<file path="config.mk">
export PLATFORM = ihp-sg13g2
export DESIGN_NAME = ring_cadence_gen
export DESIGN_NICKNAME = d
export VERILOG_FILES = /design/src/rtl/ring_pkg.sv /design/src/rtl/phase_timer.sv /design/src/rtl/ring_cadence_gen.sv
export SDC_FILE = /design/constraint.sdc
export NUM_CORES = 1
export LEC_CHECK = 0
export BUFFER_PORTS_ARGS = -buffer_cell sg13g2_buf_4
export CAP_MARGIN = 0
export CORE_AREA = 22 22 85 88
export CTS_CLUSTER_DIAMETER = 120
export DETAILED_ROUTE_END_ITERATION = 6
export DIE_AREA = 0 0 107 110
export PLACE_DENSITY = 0.53
export SETUP_SLACK_MARGIN = 0.3
export SYNTH_ARGS = -nofsm -noshare
export SYNTH_HDL_FRONTEND = slang
export SYNTH_HIERARCHICAL = 1
export SYNTH_SLANG_ARGS = --single-unit
</file>
<file path="constraint.sdc">
create_clock -name clk -period 3.4 [get_ports clk]
set_input_delay 0.17 -clock clk [delete_from_list [all_inputs] [get_ports clk]]
set_output_delay 0.17 -clock clk [all_outputs]
set_load 0.01 [all_outputs]
</file>
<file path="src/rtl/ring_pkg.sv">
// ring_pkg: shared state encoding and default cadence for the ring cadence generator.
package ring_pkg;
   typedef enum logic [1:0] {IDLE, RING_ON, RING_OFF} ring_state_t;
   localparam int DEF_ON_CYCLES  = 4;
   localparam int DEF_OFF_CYCLES = 8;
   localparam int DEF_MAX_BURSTS = 5;
   function automatic int cycles_max(input int a, input int b);
      return (a > b) ? a : b;
   endfunction
endpackage

</file>
<file path="src/rtl/phase_timer.sv">
// phase_timer: loadable down-counter; done marks the last cycle of the loaded phase.
module phase_timer #(
   parameter int W = 4
) (
   input  logic         clk,
   input  logic         reset,
   input  logic         load,
   input  logic [W-1:0] load_val,
   output logic         done
);
   logic [W-1:0] cnt;
   always_ff @(posedge clk or posedge reset)
      if (reset) cnt <= '0;
      else if (load) cnt <= load_val;
      else if (cnt != '0) cnt <= cnt - W'(1);
   assign done = cnt == W'(1);
endmodule

</file>
<file path="src/rtl/ring_cadence_gen.sv">
// ring_cadence_gen: ring-on/silent-gap cadence for an incoming call, with missed-call pulse.
module ring_cadence_gen
   import ring_pkg::*;
#(
   parameter int ON_CYCLES  = DEF_ON_CYCLES,
   parameter int OFF_CYCLES = DEF_OFF_CYCLES,
   parameter int MAX_BURSTS = DEF_MAX_BURSTS
) (
   input  logic                            clk,
   input  logic                            reset,
   input  logic                            call_in,
   input  logic                            answer,
   input  logic                            hangup,
   output logic                            ring,
   output logic                            busy,
   output logic                            missed,
   output logic [$clog2(MAX_BURSTS+1)-1:0] burst_cnt
);
   localparam int BW = $clog2(MAX_BURSTS + 1);
   localparam int TW = $clog2(cycles_max(ON_CYCLES, OFF_CYCLES) + 1);
   ring_state_t   state, state_nx;
   logic [BW-1:0] burst_nx;
   logic [TW-1:0] load_val;
   logic          load, done, stop, missed_nx;
   assign stop = answer | hangup;
   phase_timer #(.W(TW)) u_timer (
      .clk      (clk),
      .reset    (reset),
      .load     (load),
      .load_val (load_val),
      .done     (done)
   );
   // answer/hangup outrank timer expiry, so a stopped call never reports missed
   always_comb begin
      state_nx  = state;
      burst_nx  = burst_cnt;
      load      = 1'b0;
      load_val  = TW'(ON_CYCLES);
      missed_nx = 1'b0;
      case (state)
         IDLE:
            if (call_in) begin
               state_nx = RING_ON;
               load     = 1'b1;
               burst_nx = BW'(1);
            end
         RING_ON:
            if (stop) state_nx = IDLE;
            else if (done && burst_cnt == BW'(MAX_BURSTS)) begin
               state_nx  = IDLE;
               missed_nx = 1'b1;
            end else if (done) begin
               state_nx = RING_OFF;
               load     = 1'b1;
               load_val = TW'(OFF_CYCLES);
            end
         RING_OFF:
            if (stop) state_nx = IDLE;
            else if (done) begin
               state_nx = RING_ON;
               load     = 1'b1;
               burst_nx = burst_cnt + BW'(1);
            end
         default: state_nx = IDLE;
      endcase
   end
   always_ff @(posedge clk or posedge reset)
      if (reset) begin
         state     <= IDLE;
         ring      <= 1'b0;
         busy      <= 1'b0;
         missed    <= 1'b0;
         burst_cnt <= '0;
      end else begin
         state     <= state_nx;
         ring      <= state_nx == RING_ON;
         busy      <= state_nx != IDLE;
         missed    <= missed_nx;
         burst_cnt <= burst_nx;
      end
endmodule
</file>
Yosys cells after proc, flatten, opt, wreduce, memory -nomap -nowiden
Index checks and enable logic that the tools add are counted.
W data, S select, Z words.
{"block": "totals", "register_bits": 12, "inputBits": 5, "output_inout_bits": 6, "elab_cells": 50}
{"block": "op_classes", "addsub": 2, "n_eq_ne": 8, "mux": 26, "bitwise": 1, "reduce_logical": 7}
{"operator": "$mux W4", "count": 6}
{"operator": "$mux W2", "count": 6}
{"operator": "$mux W3", "count": 3}
{"operator": "$mux W1", "count": 8}
{"operator": "$ne A2 B2 Y1 const B", "count": 3}
{"operator": "$pmux W2 S3", "count": 1}
{"operator": "$pmux W3 S2", "count": 1}
{"operator": "$reduce_bool A2 Y1", "count": 3}
{"operator": "$eq A2 B1 Y1 const B", "count": 2}
{"operator": "$eq A4 B1 Y1 const B", "count": 1}
{"operator": "$reduce_and A4 Y1", "count": 1}
{"operator": "$reduce_bool A4 Y1", "count": 1}
{"operator": "$sub A4 B1 Y4 const B", "count": 1}
{"operator": "$add A3 B1 Y3 const B", "count": 1}
{"operator": "$eq A3 B3 Y1 const B", "count": 1}
{"operator": "$pmux W1 S3", "count": 1}
{"operator": "$eq A2 B2 Y1 const B", "count": 1}
{"operator": "$logic_not A2 Y1", "count": 1}
{"operator": "$logic_and A1 B1 Y1", "count": 1}
{"operator": "$or A1 B1 Y1", "count": 1}

Depth between registers and ports, before layout
Gate-level depths: netlist of run 1.
{"block": "depth", "depth_word": 6, "ltp_mapped": 8, "mapped_depth_nobuf": 8}

Cells and area by module
Netlist of run 1, hierarchy kept.
{"module": "ring_cadence_gen", "n_inst": 1, "cells_each": 50, "area_each_um2": 729.3}
{"module": "phase_timer", "n_inst": 1, "cells_each": 21, "area_each_um2": 377.4}

Worst setup path after synthesis of run 1
No wires, ideal clock.
{"block": "synth_path", "path_type": "reg-to-reg", "from": "register u_timer.cnt[1]", "to": "register u_timer.cnt[2]", "arrival_time_ps": 1077, "t_required_ps": 3277, "slack_ps": 2200, "stages_incl_launch_ff": 8, "period_less_slack_ps": 1200, "path_cell_list": "dfrbpq_1 -> nor3_2 -> and2_1 -> inv_1 -> nor2_2 -> nand3_1 -> a22oi_1 -> mux2_1"}
{"block": "synth_via", "elab_chain_cells": 6, "elab_cells_between_ends": 16}
{"item": "start: declaration", "line_no": "phase_timer.sv:11", "source": "logic [W-1:0] cnt;"}
{"item": "start signal: assignment", "line_no": "phase_timer.sv:14", "source": "else if (load) cnt <= load_val;"}
{"item": "start signal: assignment", "line_no": "phase_timer.sv:15", "source": "else if (cnt != '0) cnt <= cnt - W'(1);"}
{"item": "$eq A4 B1 Y1 *", "line_no": "phase_timer.sv:16", "source": "assign done = cnt == W'(1);"}
{"item": "net done", "line_no": "ring_cadence_gen.sv:24", "source": "logic load, done, stop, missed_nx;"}
{"item": "$mux W1 or $logic_and A1 B1 Y1 (tied branches)", "line_no": "ring_cadence_gen.sv:52, ring_cadence_gen.sv:59, ring_cadence_gen.sv:49"}
{"item": "$mux W1", "line_no": "ring_cadence_gen.sv:49", "source": "else if (done && burst_cnt == BW'(MAX_BURSTS)) begin"}
{"item": "$mux W1", "line_no": "ring_cadence_gen.sv:48", "source": "if (stop) state_nx = IDLE;"}
{"item": "$pmux W1 S3 *", "line_no": "ring_cadence_gen.sv:40", "source": "case (state)"}
{"item": "net load", "line_no": "ring_cadence_gen.sv:24"}
{"item": "$mux W4 or $reduce_bool A2 Y1 (tied branches)"}
Mark *: on every way through the listed nets, which the timed path passes. The rest lies on a longest branch. The select of a mux whose other input is x is not followed.
A chain may end at the register's enable or synchronous reset.

Worst setup path in the final report of run 1
Same ends and word-level chain as after synthesis.

==> metrics.cfg, run 1 <==
[synthesis]
syn_area_per_cell_um2 = 15.59
yosysWarnings = 4
synth.ff_latch_count = 11
yosysUniqueCellTypes = 24
syn_inst = 71
synth_area_um2 = 1107
synth-seq-area-share_pct = 48.69

[floorplan]
tapCellCount = 0
die_w_um = 107
io_pins = 11
coreArea_um2 = 4041
die_h_um = 110
start_util_pct = 27.39
rows = 17
die_area_um2 = 11770

[sta]
fin_crit_ns = 1.392
slew_headroom_pct = 88.49
drv_fanout = 0
finalCritPeriodShare_pct = 40.95
max_freq_mhz = 718.3
worstMarginPinSlew_ns = 0.2885
finalSetupViolCount = 0
setup_ws_ns = 2.008
skew_ns = 0.002275
hold_viol = 0
setup_tns_ns = 0
slew_viol_final = 0
grt_setup_unrepaired = no

[worst_hold_path]
hold_class = in2reg
hold_start = hangup

[final_layout]
final_cell_mix = dfrbpq_1 (11), inv_1 (10), buf_4 (10), o21ai_1 (9), nand2_1 (6)
fin_nets = 92
seq_area_um2 = 538.9
layout-drive-gt1-share_pct = 20.93
n_fill_cell = 274
multi_input_area_um2 = 497.1
final_util_pct = 31.79
diodes = 0
final_common_cell = dfrbpq_1
syn_to_final_growth_pct = 16.07

[global_routing]
grt_pass1_vias = 532
grt_use_metal4_pct = 0
top_usage_layer = Metal2
grt.total_usage_pct = 2.507
grt_max_degree = 9
antenna_found_initial = 0
overflow = 0
grt_use_metal3_pct = 3.662
metal2_usage_pct = 6.699
grt_pass1_wl_um = 3096

[clock_network]
clkLatencyLatePin_ns = 0.17
postCtsSetupBuffers = 0
cts_tree = built
ctsHoldBuffers = 0
clk_pin_slew_worst_paths_ns = 0.07
cts.sinks = 11
cts_root_buf = buf_2
ctsHtreeMaxLevel = 1
clockBufferDepth = 2
cts_buffers = 3
postCtsResizedCells = 0

[drt]
wl_um = 1900
avgViaCountPerCell = 6.174
drcViolationCount = 0
drtAntennaViolNets = 0
metal3RoutedLength_um = 842
drt_iter0_markers = 17
wl_per_cell_um = 22.09
vias = 531
drt-metal2-wl_um = 1044
dr.pass1.iters = 3
wl_metal4_um = 12

[placement]
portBuffers = 10
gp_congestion = 0.4813
dpl.hpwl_um = 1472
place_ws_ns = 2.042

[setup_path]
setup.worst_path.start = u_timer/cnt[1]
r2r_start = u_timer/cnt[1]
cp-start-kind = register
critPathMaxStageDelay_ns = 0.26
path_max_fanout = 7
arrival_ns = 1.45
timing_worst_setup_path_type = reg2reg
cp_cell_sequence = nor3_2 -> and2_1 -> inv_1 -> nor2_2 -> nand3_1 -> a22oi_1 -> mux2_1
cp_slowest_cell = a22oi_1
reg2reg_slack_ns = 2.01
worst_ep_required_time_ns = 3.46
crit_path_end_kind = register

[pwr]
p_leak_nw = 176.1
power_density_nw_per_um2 = 255.9
totalPowerFinal_mw = 0.3287
vdd_drop_max_mv = 1.046

[job]
maxCapViolations = 0

[run_status]
status = completed

## metal layers
layer	part of all wire [%]	up-vias
Metal5	0	-
Metal4	0.63	0
Metal3	44	3
Metal2	55	247
Metal1	-	281
## state kept, by name (all words and copies together) (netlist names)
signal	flops
u_timer/cnt	4
busy	1
ring	1
missed	1
burst_cnt	3
state	1
## area by class of cell
cell class | count | share of cell area (%)
clock buffer | 3 | 2.119
clock inverter | 1 | 0.4237
inverter | 9 | 3.814
multi-input combinational | 49 | 38.70
sequential | 11 | 41.95
tie | 2 | 1.130
timing repair buffer | 11 | 11.86
## stage by stage
stage	hold WS, ns	cell area (um^2)	instances
after floorplan	0.3071	1114	72
after global placement	0.2699	1252	82
after detailed placement	0.2776	1252	82
after CTS	0.2302	1285	86
after global routing	0.2262	1285	86
final	0.2317	1285	86
## cell usage after synthesis
cell	number	area, um^2
nand2_1	6	43.55
nand2b_1	1	9.072
nor2b_1	1	9.072
nor3_1	2	18.14
or3_1	1	12.70
and2_1	2	18.14
tielo	1	7.258
nor2_1	3	21.77
nor2b_2	1	12.70
a21oi_1	3	27.22
mux2_1	3	54.43
nor2_2	3	32.66
or2_1	1	9.072
o21ai_1	9	81.65
nand4_1	3	32.66
and3_1	1	12.70
buf_4	1	14.52
dfrbpq_1	11	538.9
inv_1	9	48.99
nor4_1	2	21.77
nor3_2	1	16.33
a22oi_1	3	32.55
a21o_1	1	12.70
nand3_1	2	18.14
## power by group
group / internal, mW / total (mW) / switching [mW]
combinational: 0.0320 / 0.0616 / 0.0296
clock: 0.0185 / 0.0464 / 0.0277
sequential: 0.202 / 0.221 / 0.0188
total: 0.253 / 0.329 / 0.0761
## final timing paths
path,endpoint,cells past startpoint
max in group asynchronous,burst_cnt[1],2
worst max register to register,u_timer/cnt[2],7
worst min-delay path,busy,4
min in group asynchronous,u_timer/cnt[1],2
worst max-delay path,u_timer/cnt[2],7
worst min register to register,busy,1
## worst max-delay path, delay by kind of cell (launching register included)
family | cells | cell delay [ns]
simple gates | 4 | 0.49
mux | 1 | 0.22
flops | 1 | 0.23
compound gates | 1 | 0.26
buf+inv | 1 | 0.09
## logic make-up after synthesis
group           after synthesis  synth area share [%]
simple gates                 30                 26.07
compound gates               16                 13.93
flops                        11                 48.69
buf+inv                      10                 5.738
mux                           3                 4.919
other cells                   1                0.6558
Note: power is estimated with default switching activity, not from simulation.
==> run 2: changes to the inputs <==
==> constraint.sdc (replaced) <==
create_clock -name clk -period 1.33 [get_ports clk]
set_input_delay 0.0665 -clock clk [delete_from_list [all_inputs] [get_ports clk]]
set_output_delay 0.0665 -clock clk [all_outputs]
set_load 0.01 [all_outputs]
==> run 2 against run 1 <==
Routed wire length increased by 22%; register-to-register slack got worse by 1.9 ns; global-route usage increased by 0.15 points; critical path depth increased by 1; die area unchanged; combinational power increased to 4.2 times the previous value; via count increased by 15%; count of clock-buffer cells in the layout unchanged; utilization increased by 5.4 points; critical endpoint is now u_timer/cnt[3]; largest power group unchanged.
==> metrics.cfg, run 2 (synthesis gave the netlist of run 1 again) <==
[drt]
drtAntennaViolNets = 0  ; unchanged
drt_iter0_markers = 13  ; was 17
dr.pass1.iters = 4  ; was 3
vias = 611  ; was 531
drt-metal2-wl_um = 1389  ; was 1044 um
top_layer = Metal4  ; unchanged
wl_metal4_um = 25  ; was 12 um
wl_um = 2326  ; was 1900 um
drcViolationCount = 0  ; unchanged
avgViaCountPerCell = 5.657  ; was 6.174
wl_per_cell_um = 21.54  ; was 22.09 um
metal3RoutedLength_um = 911  ; was 842 um

[global_routing]
overflow = 0  ; unchanged
grt_pass1_wl_um = 3362  ; was 3096 um
grt.total_usage_pct = 2.660  ; was 2.507%
grt_max_degree = 9  ; unchanged
antenna_found_initial = 0  ; unchanged
grt_pass1_vias = 563  ; was 532

[setup_path]
critPathCapture = u_timer/cnt[3]  ; was u_timer/cnt[2]
r2r_cells = 8  ; was 7
r2r-end = u_timer/cnt[3]  ; was u_timer/cnt[2]
cp-start-kind = register  ; unchanged
worst_ep_required_time_ns = 1.38  ; was 3.46 ns
timing_worst_setup_path_type = reg2reg  ; unchanged
path_max_fanout = 5  ; was 7
arrival_ns = 1.24  ; was 1.45 ns
crit_path_end_kind = register  ; unchanged
r2r_start = u_timer/cnt[1]  ; unchanged
setup.worst_path.start = u_timer/cnt[1]  ; unchanged
reg2reg_slack_ns = 0.14  ; was 2.01 ns

[sta]
grt_setup_unrepaired = yes  ; was no
hold_viol = 0  ; unchanged
finalCritPeriodShare_pct = 89.85  ; was 40.95%
drv_fanout = 0  ; unchanged
worstMarginPinSlew_ns = 0.2032  ; was 0.2885 ns
slew_viol_final = 0  ; unchanged
finalSetupViolCount = 0  ; unchanged
slew_headroom_pct = 91.90  ; was 88.49%
max_freq_mhz = 836.8  ; was 718.3 MHz
setup_tns_ns = 0  ; unchanged
setup_ws_ns = 0.1350  ; was 2.008 ns
skew_ns = 0.005718  ; was 0.002275 ns
fin_crit_ns = 1.195  ; was 1.392 ns

[floorplan]
rows = 17  ; unchanged
tapCellCount = 0  ; unchanged
coreArea_um2 = 4041  ; unchanged
die_area_um2 = 11770  ; unchanged
die_w_um = 107  ; unchanged
die_h_um = 110  ; unchanged
start_util_pct = 27.39  ; unchanged
io_pins = 11  ; unchanged

[final_layout]
final_cells = 108  ; was 86
final_common_cell = buf_1  ; was dfrbpq_1
layout-drive-gt1-share_pct = 30.56  ; was 20.93%
largest_reg_flops = 4  ; unchanged
fin_nets = 114  ; was 92
top_regs = u_timer/cnt x4, burst_cnt x3  ; unchanged
largest-register = u_timer/cnt  ; unchanged
syn_to_final_growth_pct = 35.90  ; was 16.07%
diodes = 0  ; unchanged
final_cell_mix = buf_1 (18), buf_4 (10), inv_1 (9), o21ai_1 (9)  ; was dfrbpq_1 (11), inv_1 (10), buf_4 (10), o21ai_1 (9), nand2_1 (6)
n_fill_cell = 268  ; was 274

[run_status]
status = completed  ; unchanged

[clock_network]
ctsHtreeMaxLevel = 1  ; unchanged
cts_buffers = 3  ; unchanged
cts_root_buf = buf_2  ; unchanged
clockBufferDepth = 2  ; unchanged
ctsHoldBuffers = 0  ; unchanged
clk_pin_slew_worst_paths_ns = 0.07  ; about the same
cts_tree = built  ; unchanged
cts.sinks = 11  ; unchanged
clkLatencyLatePin_ns = 0.17  ; about the same

[pwr]
power_density_nw_per_um2 = 625.7  ; was 255.9 nW/um^2
totalPowerFinal_mw = 0.9412  ; was 0.3287 mW
p_leak_nw = 164.0  ; was 176.1 nW
vdd_drop_max_mv = 2.922  ; was 1.046 mV

[placement]
dp_cells = 83  ; was 82
portBuffers = 10  ; unchanged
gp_congestion = 0.4741  ; was 0.4813
dpl.hpwl_um = 1527  ; was 1472 um
place_ws_ns = 0.07734  ; was 2.042 ns

[job]
maxCapViolations = 0  ; unchanged

[worst_hold_path]
hold_class = in2reg  ; unchanged

==> run 2: changes by cell type in the layout (fill, tap and decap cells not counted), sizes merged <==
cell and change:
buf +22
==> run 2: power by group <==
| group | internal, mW | switching [mW] |
|---|---|---|
| Sequential | 0.522 | 0.0426 |
| Combinational | 0.133 | 0.123 |
| Clock | 0.0475 | 0.0733 |
==> run 2: worst min path at each step <==
stage                           to  cells after the start  startpoint  slack, ns
final                     state[1]                      4      hangup       0.14
after global routing      state[1]                      4      hangup       0.14
after CTS                 state[1]                      4      hangup       0.13
after detailed placement    missed                      1      missed       0.29
after global placement        busy                      1        busy       0.29
after floorplan               busy                      3      hangup       0.21
==> run 2: what timing repair did <==
action | CTS | global route
setup endpoints to repair | 6 | 11
gates resized for setup | 4 | 8
pin swaps | 5 | 6
setup buffers | 14 | 7
==> run 2: worst max-delay path, stage by stage (launching register included) <==
cell and delay [ns]:
dfrbpq_2 0.22, nor3_2 0.10, and2_2 0.15, nand4_1 0.14, nand3_1 0.08, a22oi_1 0.08
buf_2 0.12, nand2b_1 0.08, o21ai_1 0.09
==> run 2: metal layers <==
metal | vias up | track usage (%)
Metal1 | 325 | -
Metal3 | 8 | 3.694
Metal5 | - | 0
Metal2 | 278 | 7.353
Metal4 | 0 | 0
==> run 2: final cells by class <==
| cell class | instances | area (um^2) | area share [%] |
|---|---|---|---|
| flip-flops and latches | 11 | 544.3 | 36.19 |
| multi-input cells | 49 | 537.1 | 35.71 |
| repair buffers | 33 | 321.1 | 21.35 |
| inverters | 9 | 54.43 | 3.619 |
| clock buffers | 3 | 27.22 | 1.809 |
| tie cells | 2 | 14.52 | 0.9650 |
| clock inverters | 1 | 5.443 | 0.3619 |
==> run 2: per-stage QoR <==
step | instance area [um^2] | util [%] | hold slack, ns
floorplan | 1119 | - | 0.2054
global placement | 1265 | 31.30 | 0.2936
detailed placement | 1265 | 31.30 | 0.2944
CTS | 1410 | 34.89 | 0.1333
global route | 1504 | 37.23 | 0.1388
finish | 1504 | 37.23 | 0.1366
